===== config.mk =====
export PLATFORM = ihp-sg13g2
export DESIGN_NAME = serial_divider
export DESIGN_NICKNAME = d
export VERILOG_FILES = /design/src/rtl/serial_divider.sv
export SDC_FILE = /design/constraint.sdc
export NUM_CORES = 1
export LEC_CHECK = 0
export BUFFER_PORTS_ARGS = -buffer_cell sg13g2_buf_2
export CORE_MARGIN = 25
export CORE_UTILIZATION = 25
export DETAILED_ROUTE_END_ITERATION = 12
export SETUP_SLACK_MARGIN = 0.15
export SYNTH_ARGS = -nofsm -noshare
export SYNTH_HDL_FRONTEND = slang
export SYNTH_SLANG_ARGS = --single-unit

===== constraint.sdc =====
create_clock -name clk -period 1.31 [get_ports clk]
set_input_delay 0.262 -clock clk [delete_from_list [all_inputs] [get_ports clk]]
set_output_delay 0.262 -clock clk [all_outputs]
set_load 0.005 [all_outputs]

===== src/rtl/serial_divider.sv =====
// Sequential restoring divider: one quotient bit per clock, unsigned N-bit operands.
// A zero divisor completes in one cycle with an all-ones quotient and the dividend as remainder.
module serial_divider #(
  parameter int unsigned N = 8
) (
  input  logic         clk,
  input  logic         rst_n,
  input  logic         start,
  input  logic [N-1:0] dividend,
  input  logic [N-1:0] divisor,
  output logic [N-1:0] quotient,
  output logic [N-1:0] remainder,
  output logic         busy,
  output logic         done,
  output logic         div_by_zero
);

  localparam int unsigned CW = $clog2(N);

  typedef enum logic [1:0] {S_IDLE, S_RUN, S_DONE} state_t;

  state_t        r_state, w_next;
  logic [N-1:0]  r_r, r_q, r_d;
  logic [CW-1:0] r_count;

  logic [N:0]    w_t, w_b, w_s;
  logic          w_nobrw, w_last, w_accept;
  logic [N-1:0]  w_new_r, w_new_q;

  // T - D formed as T + ~{0,D} + 1 with generate/propagate carry chain
  always_comb begin
    logic carry;
    w_t   = {r_r, r_q[N-1]};
    w_b   = ~{1'b0, r_d};
    w_s   = '0;
    carry = 1'b1;
    for (int unsigned i = 0; i < N + 1; i++) begin
      w_s[i] = w_t[i] ^ w_b[i] ^ carry;
      carry  = (w_t[i] & w_b[i]) | ((w_t[i] ^ w_b[i]) & carry);
    end
  end

  assign w_nobrw  = ~w_s[N];
  assign w_new_r  = w_nobrw ? w_s[N-1:0] : w_t[N-1:0];
  assign w_new_q  = {r_q[N-2:0], w_nobrw};
  assign w_last   = (r_count == CW'(N - 1));
  assign w_accept = start && (r_state != S_RUN);

  always_ff @(posedge clk or negedge rst_n) begin
    if (!rst_n) r_state <= S_IDLE;
    else        r_state <= w_next;
  end

  always_comb begin
    w_next = r_state;
    case (r_state)
      S_IDLE, S_DONE: begin
        if (w_accept) w_next = (divisor == '0) ? S_DONE : S_RUN;
        else          w_next = S_IDLE;
      end
      S_RUN:   if (w_last) w_next = S_DONE;
      default: w_next = S_IDLE;
    endcase
  end

  always_ff @(posedge clk or negedge rst_n) begin
    if (!rst_n) begin
      r_r         <= '0;
      r_q         <= '0;
      r_d         <= '0;
      r_count     <= '0;
      quotient    <= '0;
      remainder   <= '0;
      div_by_zero <= 1'b0;
    end else if (w_accept) begin
      if (divisor == '0) begin
        quotient    <= '1;
        remainder   <= dividend;
        div_by_zero <= 1'b1;
      end else begin
        r_d     <= divisor;
        r_q     <= dividend;
        r_r     <= '0;
        r_count <= '0;
      end
    end else if (r_state == S_RUN) begin
      r_r     <= w_new_r;
      r_q     <= w_new_q;
      r_count <= r_count + CW'(1);
      if (w_last) begin
        quotient    <= w_new_q;
        remainder   <= w_new_r;
        div_by_zero <= 1'b0;
      end
    end
  end

  assign busy = (r_state == S_RUN);
  assign done = (r_state == S_DONE);

endmodule


Word level (Yosys, flattened, before mapping)
Index checks and enable logic that the tools add are counted.

Flip-flop bits (word level): 46. Input port bits: 19. Output and inout bits: 19. Logic and storage cells: 95.

Add/sub/neg operators: 1. Eq/ne operators: 7. Multiplexer cells: 26. Bitwise gates (word level): 44. Reductions and logical operators: 9.

Operator list (count): $mux W8 (15); $xor A1 B1 Y1 (17); $and A1 B1 Y1 (15); $mux W3 (3); $not A8 Y9 (1); $logic_not A8 Y1 (1); $or A1 B1 Y1 (8); $mux W2 (3); $ne A2 B1 Y1 const B (3); $mux W1 (4); $pmux W2 S2 (1); $reduce_and A2 Y1 (2); $reduce_bool A2 Y1 (2); $add A3 B1 Y3 const B (1); $eq A3 B3 Y1 const B (1); $not A1 Y1 (3); $reduce_and A3 Y1 (1); $eq A2 B1 Y1 const B (1); $eq A2 B2 Y1 const B (1); $logic_not A2 Y1 (1); $ne A2 B2 Y1 const B (1); $reduce_or A2 Y1 (1); $logic_and A1 B1 Y1 (1).

Logic depth before layout (Yosys ltp)
Gate-level depths: netlist (run 1).

Depth in word-level cells: 22. Mapped depth: 10. Mapped depth without buffers: 8.

Worst setup path after synthesis (run 1)
OpenSTA, ideal clock, no wires.

Path kind: register to register. From: register r_r[5]. To: register remainder[1]. Setup time: 0.138 ns. Arrival: 1.263 ns. Required time: 1.172 ns. Slack: -0.091 ns. Cell stages (with the launch flop): 10. Period minus slack after synthesis: 1.401 ns. Cell sequence: dfrbpq_1 nor2b_2 nor3_1 or4_1 a21o_1 o21ai_1 and3_1 buf_8 a21oi_2 a221oi_1.

Word-level cells in the longest chain between the ends: 10.

Ends and longest elaborated chain: start, declared (line 23) `logic [N-1:0] r_r, r_q, r_d;`; start signal, assigned (line 87) `r_r <= w_new_r;`; $xor A1 B1 Y1 (line 39) `carry = (w_t[i] & w_b[i]) | ((w_t[i] ^ w_b[i]) & carry);`; $and A1 B1 Y1 (line 39); $or A1 B1 Y1 * (line 39); $and A1 B1 Y1 * (line 39); $or A1 B1 Y1 * (line 39); $xor A1 B1 Y1 * (line 38) `w_s[i] = w_t[i] ^ w_b[i] ^ carry;`; $mux W8 * (line 44) `assign w_new_r = w_nobrw ? w_s[N-1:0] : w_t[N-1:0];`; $mux W8 * (line 90) `if (w_last) begin`; $mux W8 * (line 86) `end else if (r_state == S_RUN) begin`; $mux W8 * (line 75) `end else if (w_accept) begin`; end signal, assigned (line 78) `remainder <= dividend;`; end signal, assigned (line 92) `remainder <= w_new_r;`; end, declared (line 12) `output logic [N-1:0] remainder,`.

Mark *: on every way between the ends. The rest lies on a longest branch, timed or not. The select of a mux whose other input is x is not followed. A chain may end at the register's enable or synchronous reset.

Worst setup path in the final report (run 1)
From: register r_r[5]. To: register r_r[2].

Word-level cells in the longest chain between the ends: 9.

Ends and longest elaborated chain (line): $xor A1 B1 Y1 (39); $and A1 B1 Y1 (39); $or A1 B1 Y1 * (39); $and A1 B1 Y1 * (39); $or A1 B1 Y1 * (39); $xor A1 B1 Y1 * (38); $mux W8 * (44); $mux W8 * (86); $mux W8 * (75).

Marked as above.

==> results of run 1 <==
==> placed cells by master, fill, tap and decap left out, drive strengths merged, types with 4 or more instances in the layout <==
cell	instances
buf	174
xor2	5
dfrbpq	46
a21oi	21
nor3	9
nand2	30
nor2	21
mux2	8
inv	33
xnor2	6
and2	10
a21o	10
nand3	4
nor2b	9
a22oi	21
nand2b	5
a221oi	7
o21ai	30
==> where the power goes <==
group | switching, mW | internal, mW | total [mW]
sequential | 0.280 | 2.84 | 3.12
combinational | 1.94 | 1.86 | 3.80
clock | 0.318 | 0.274 | 0.593
total | 2.54 | 4.97 | 7.51
==> metrics by stage <==
stage                     TNS, ns  power [mW]  hold slack [ns]  setup WS [ns]  cell area, sq um
after CTS                   -1.97        7.21            0.267         -0.156              5950
final                       -2.38        7.51            0.268         -0.198              6190
after global routing        -4.12        8.06            0.257         -0.282              6190
after global placement      -2.39        6.27            0.276         -0.138              5630
after detailed placement    -3.17        6.37            0.277         -0.181              5630
after floorplan            -0.220        5.06            0.263        -0.0449              4640
==> registers in the layout (all words and copies together), names as in the netlist <==
register	count
r_r	8
r_state	2
r_q	8
r_count	3
r_d	8
div_by_zero	1
remainder	8
quotient	8
==> worst max path at each step <==
| stage | startpoint | endpoint | slack (ns) | cells after the start |
|---|---|---|---|---|
| after CTS | r_r[3] | r_r[2] | -0.16 | 10 |
| after detailed placement | r_r[3] | remainder[6] | -0.18 | 8 |
| after global placement | r_r[3] | r_r[0] | -0.14 | 9 |
| after global routing | r_r[5] | r_r[2] | -0.28 | 10 |
| final | r_r[5] | r_r[2] | -0.20 | 9 |
| after floorplan | r_r[5] | remainder[1] | -0.04 | 9 |
==> cells by family after synthesis <==
group,Yosys count,synth area share
xor+xnor,11,0.0345
compound gates,89,0.200
mux,8,0.0314
flops,46,0.488
buf+inv,43,0.0601
simple gates,100,0.186
==> critical path, cell delays in order, from the launching register on <==
cell and delay (ns):
dfrbpq_2 0.21, nor2b_2 0.17, nor3_2 0.06, or4_1 0.18
a21o_1 0.12, o21ai_1 0.12, and3_2 0.23, buf_8 0.10
a21oi_2 0.03, o21ai_1 0.14
==> final cells by class <==
type	count	share of cell area
clock buffers	11	0.0234
clock inverters	2	0.00176
inverters	31	0.0293
multi-input cells	208	0.350
flip-flops and latches	46	0.367
repair buffers	163	0.229
==> routing by layer <==
layer	track usage	part of all wire
Metal2	0.0986	0.49
Metal3	0.0753	0.48
Metal4	0	0.032
Metal5	0	0
==> what timing repair did <==
item	CTS	global route
setup buffers	15	15
pin swaps	19	19
endpoints found under the setup margin	31	40
gates cloned	0	0
gates resized for setup	16	27
==> run_results.csv, run 1 <==
group,metric,value,unit
job,maxCapViolations,0,
place,hpwl,8.44,mm
route,vias,2648,
clock_tree,htreeDepth,3,
global_route,grt_pass1_vias,2676,
clock_tree,cts_tree,"built",
timing,slew_headroom,0.902,
timing,finalCriticalPeriod,1.51,ns
place,io_buffers,37,
pwr,peakVddDrop,11.8,mV
setup_path,setup.worst_path.class,"register to register",
final_layout,fin_util,0.346,
worst_hold_path,worstHoldPathType,"input pin to asynchronous set/reset pin",
global_route,antenna_found_initial,0,
timing,drv_fanout,0,
final_layout,stdcell_count,461,
die,initial_core_util,0.258,
global_route,grt.overflow.total,0,
setup_path,end_kind,"register",
die,rows,35,
final_layout,layout-drive-gt1-share,0.226,
route,drc,0,
pwr,p_leak,757,nW
logic_synthesis,yosys.area.top_type,"dfrbpq_1",
timing,rsz0062_at_grt,"yes",
status,status,"finished with violations",
clock_tree,cts.clk_slew.worst_paths,0.05,ns
global_route,grt_start_max_net_pins,9,
timing,worst_pin_slew,0.245,ns
route,first_pass_iters,4,
setup_path,r2r-start,"r_r[5]",
final_layout,multiInputGateArea,2170,sq um
die,die-area,34600,sq um
route,wl_per_cell,23.8,um
route,drt_iter0_markers,144,
place,place_inst,418,
setup_path,crit_path_max_fanout,6,
logic_synthesis,ys_warn_count,1,
final_layout,area_growth,33.9,%
timing,setup_viol,18,
clock_tree,numCtsBuffers,9,
logic_synthesis,synth_top_area_share,0.488,
die,io_pins,38,
logic_synthesis,avgSynthCellArea,15.6,sq um
timing,finalWorstSetupSlack,-0.198,ns
logic_synthesis,synth_area,4620,sq um
logic_synthesis,synth_cell_types,31,
setup_path,worstReg2RegEnd,"r_r[2]",
pwr,powerDensity,1210,nW/um^2
global_route,track_usage,0.0429,
final_layout,nFillCells,1196,
clock_tree,clk_root_buffer_cell,"buf_4",
route,wl_metal3,5.28,mm
setup_path,setup.worst_path.start_class,"register",
logic_synthesis,ys_top_cells_by_count,"dfrbpq_1, inv_1, o21ai_1",
route,viasPerCell,5.74,
logic_synthesis,synthCells,297,
global_route,grt_pass1_wl,16.6,mm
clock_tree,cts-hold-fix-buffers,0,
route,wl_metal2,5.33,mm
setup_path,worstRegToRegCells,9,
route,ant_nets,0,
setup_path,crit_required,1.40,ns
clock_tree,clock-sinks,46,
status,failed_checks,"negative setup slack",
timing,fin_skew,0.00847,ns
route,routed_wl,11.0,mm
die,core,17900,sq um
route,metal4_length,348,um
die,die_w,186,um
final_layout,area.sequential,2270,sq um
die,taps,0,
logic_synthesis,synth-seq-cells,46,
setup_path,r2r_slack,-0.20,ns
timing,slew_violations,0,
logic_synthesis,ys.flop_type,"dfrbpq_1",
timing,hold_viol,0,
final_layout,nNetsFinal,478,
setup_path,crit_arrival,1.60,ns
place,gp_congestion,0.511,
logic_synthesis,synth.area.top_cells,"dfrbpq_1, o21ai_1, a22oi_1, nand2_1, a21oi_1",
die,die_h,186,um
clock_tree,ctsLongestPathBuffers,2,
timing,finalCritPeriodShare,1.15,
logic_synthesis,post-synth-top-count-cell,"dfrbpq_1",
logic_synthesis,ys_seq_area_frac,0.488,
logic_synthesis,syn_nets,316,
clock_tree,clkLatencyLatePin,0.24,ns
final_layout,antenna_cells,0,
timing,fmax,663,MHz
Note: power is estimated with default switching activity, not from simulation.
==> run 2: changes to the inputs <==
- MAX_ROUTING_LAYER: default -> Metal4
==> run 2 against run 1 <==
  * Clock skew up 0.00060 ns
  * Largest cell class unchanged
  * Critical endpoint unchanged
  * Clock power about the same
  * Core utilization unchanged
  * The run still ends with negative setup slack unresolved
  * Wire length down 0.18%
  * Hold slack worse by 0.0014 ns
==> run_results.csv, run 2 (same netlist as run 1, synthesis figures left out) <==
group,metric,value,unit
pwr,peakVddDrop,11.7,mV
clock_tree,cts.clk_slew.worst_paths,0.05,ns
clock_tree,cts_tree,"built",
place,place_ws,-0.181,ns
die,die_h,186,um
job,maxCapViolations,0,
final_layout,area_growth,33.9,%
die,io_pins,38,
status,status,"finished with violations",
route,wl_per_cell,23.7,um
setup_path,setup.worst_path.class,"register to register",
pwr,p_seq_frac,0.416,
pwr,p_int,4.97,mW
route,drt_iter0_markers,118,
timing,fin_skew,0.00907,ns
timing,finalCritPeriodShare,1.15,
pwr,powerDensity,1210,nW/um^2
global_route,grt_pass1_vias,2699,
setup_path,setup.worst_path.start_class,"register",
route,routed_wl,10.9,mm
route,ant_nets,0,
timing,hold_viol,0,
pwr,netSwitchingFraction,0.338,
place,io_buffers,37,
pwr,netSwitchingPower,2.54,mW
final_layout,stdcell_area,6190,sq um
place,hpwl,8.44,mm
global_route,grt.busiest_layer,"Metal2",
clock_tree,clk_root_buffer_cell,"buf_4",
global_route,track_usage,0.0596,
route,first_pass_iters,4,
setup_path,crit_start,"r_r[3]",
global_route,grt_pass1_wl,16.7,mm
die,die-area,34600,sq um
clock_tree,numCtsBuffers,9,
clock_tree,cts-hold-fix-buffers,0,
clock_tree,htreeDepth,3,
route,viasPerCell,5.73,
global_route,grt_start_max_net_pins,9,
timing,slew_headroom,0.903,
pwr,clock_power_share,0.079,
timing,slew_violations,0,
place,place_area,5630,sq um
timing,setup_tns,-2.48,ns
global_route,grt_use_metal3,0.0753,
timing,worst_pin_slew,0.242,ns
setup_path,crit_arrival,1.60,ns
status,failed_checks,"negative setup slack",
die,initial_core_util,0.258,
worst_hold_path,worstHoldPathType,"input pin to asynchronous set/reset pin",
timing,drv_fanout,0,
final_layout,layout-drive-gt1-share,0.226,
setup_path,r2r-start,"r_r[3]",
global_route,antenna_found_initial,0,
setup_path,end_kind,"register",
pwr,p_leak,757,nW
setup_path,crit_path_max_fanout,6,
pwr,p_total,7.51,mW
global_route,grt.overflow.total,0,
clock_tree,ctsLongestPathBuffers,2,
die,core,17900,sq um
setup_path,crit_required,1.40,ns
timing,finalWorstSetupSlack,-0.192,ns
pwr,power_frac_comb,0.505,
timing,setup_viol,18,
clock_tree,clock-sinks,46,
place,gp_congestion,0.617,
global_route,gr-usage-metal4,0,
final_layout,antenna_cells,0,
timing,fmax,666,MHz
timing,finalCriticalPeriod,1.50,ns
clock_tree,clkLatencyLatePin,0.24,ns
final_layout,nNetsFinal,478,
die,taps,0,
die,die_w,186,um
global_route,metal2_usage,0.0988,
route,vias,2642,
die,rows,35,
final_layout,final_common_cell,"buf_1",
route,drc,0,
timing,rsz0062_at_grt,"yes",
final_layout,most-common-layout-cells,"buf_1, buf_2, dfrbpq_1",
[run 2: cell counts in the layout (fill, tap and decap cells not counted)]
Identical to the previous run, type by type.
[run 2: worst max-delay path: stages, from the launching register on]
cell and delay [ns]:
dfrbpq_2 0.22, nand2b_1 0.10, buf_2 0.09, nor3_2 0.03, or4_1 0.18, a21o_1 0.13
o21ai_1 0.13, and3_2 0.23, buf_8 0.10, a21oi_2 0.03, o21ai_1 0.13
[run 2: path summary, 6_finish.rpt]
check                      slack [ns]      to  depth (start not counted)
max                             -0.19  r_r[2]                         10
min                              0.27  r_d[2]                          1
max reg2reg                     -0.19  r_r[2]                         10
min reg2reg                      0.29  r_q[1]                          2
max in group asynchronous        0.68  r_q[5]                          3
min in group clk                 0.28  r_d[3]                          3
[run 2: metal layers]
layer	up-vias	routed length [um]	part of all wire
Metal4	0	314	0.029
Metal2	1181	5380	0.49
Metal3	72	5250	0.48
Metal1	1389	-	-
Metal5	-	0	0
[run 2: repair_timing]
action / CTS / global route
resized for setup: 16 / 27
setup buffers: 15 / 15
endpoints found under the setup margin: 31 / 39
pin swaps: 19 / 21
[run 2: through the flow]
stage,std cells,hold WS [ns],utilization
2_1_floorplan,297,0.263,-
5_1_grt,461,0.254,0.346
3_3_place_gp,418,0.276,0.314
4_1_cts,446,0.267,0.333
6_report,461,0.267,0.346
3_5_place_dp,418,0.277,0.314
[run 2: cell type report]
cell class                      instances  area [sq um]
Clock inverter                          2          10.9
Fill cell                            1196         11700
Multi-Input combinational cell        208          2170
Clock buffer                           11           145
Inverter                               31           181
Timing Repair Buffer                  163          1420
Sequential cell                        46          2270
[run 2: power by group through the flow]
| stage | Sequential [mW] | Combinational [mW] | Clock (mW) |
|---|---|---|---|
| 2_1_floorplan | 3.11 | 1.96 | 0 |
| 3_3_place_gp | 3.12 | 3.15 | 0 |
| 3_5_place_dp | 3.14 | 3.23 | 0 |
| 4_1_cts | 3.12 | 3.48 | 0.612 |
| 5_1_grt | 3.18 | 4.23 | 0.662 |
| 6_report | 3.12 | 3.79 | 0.595 |
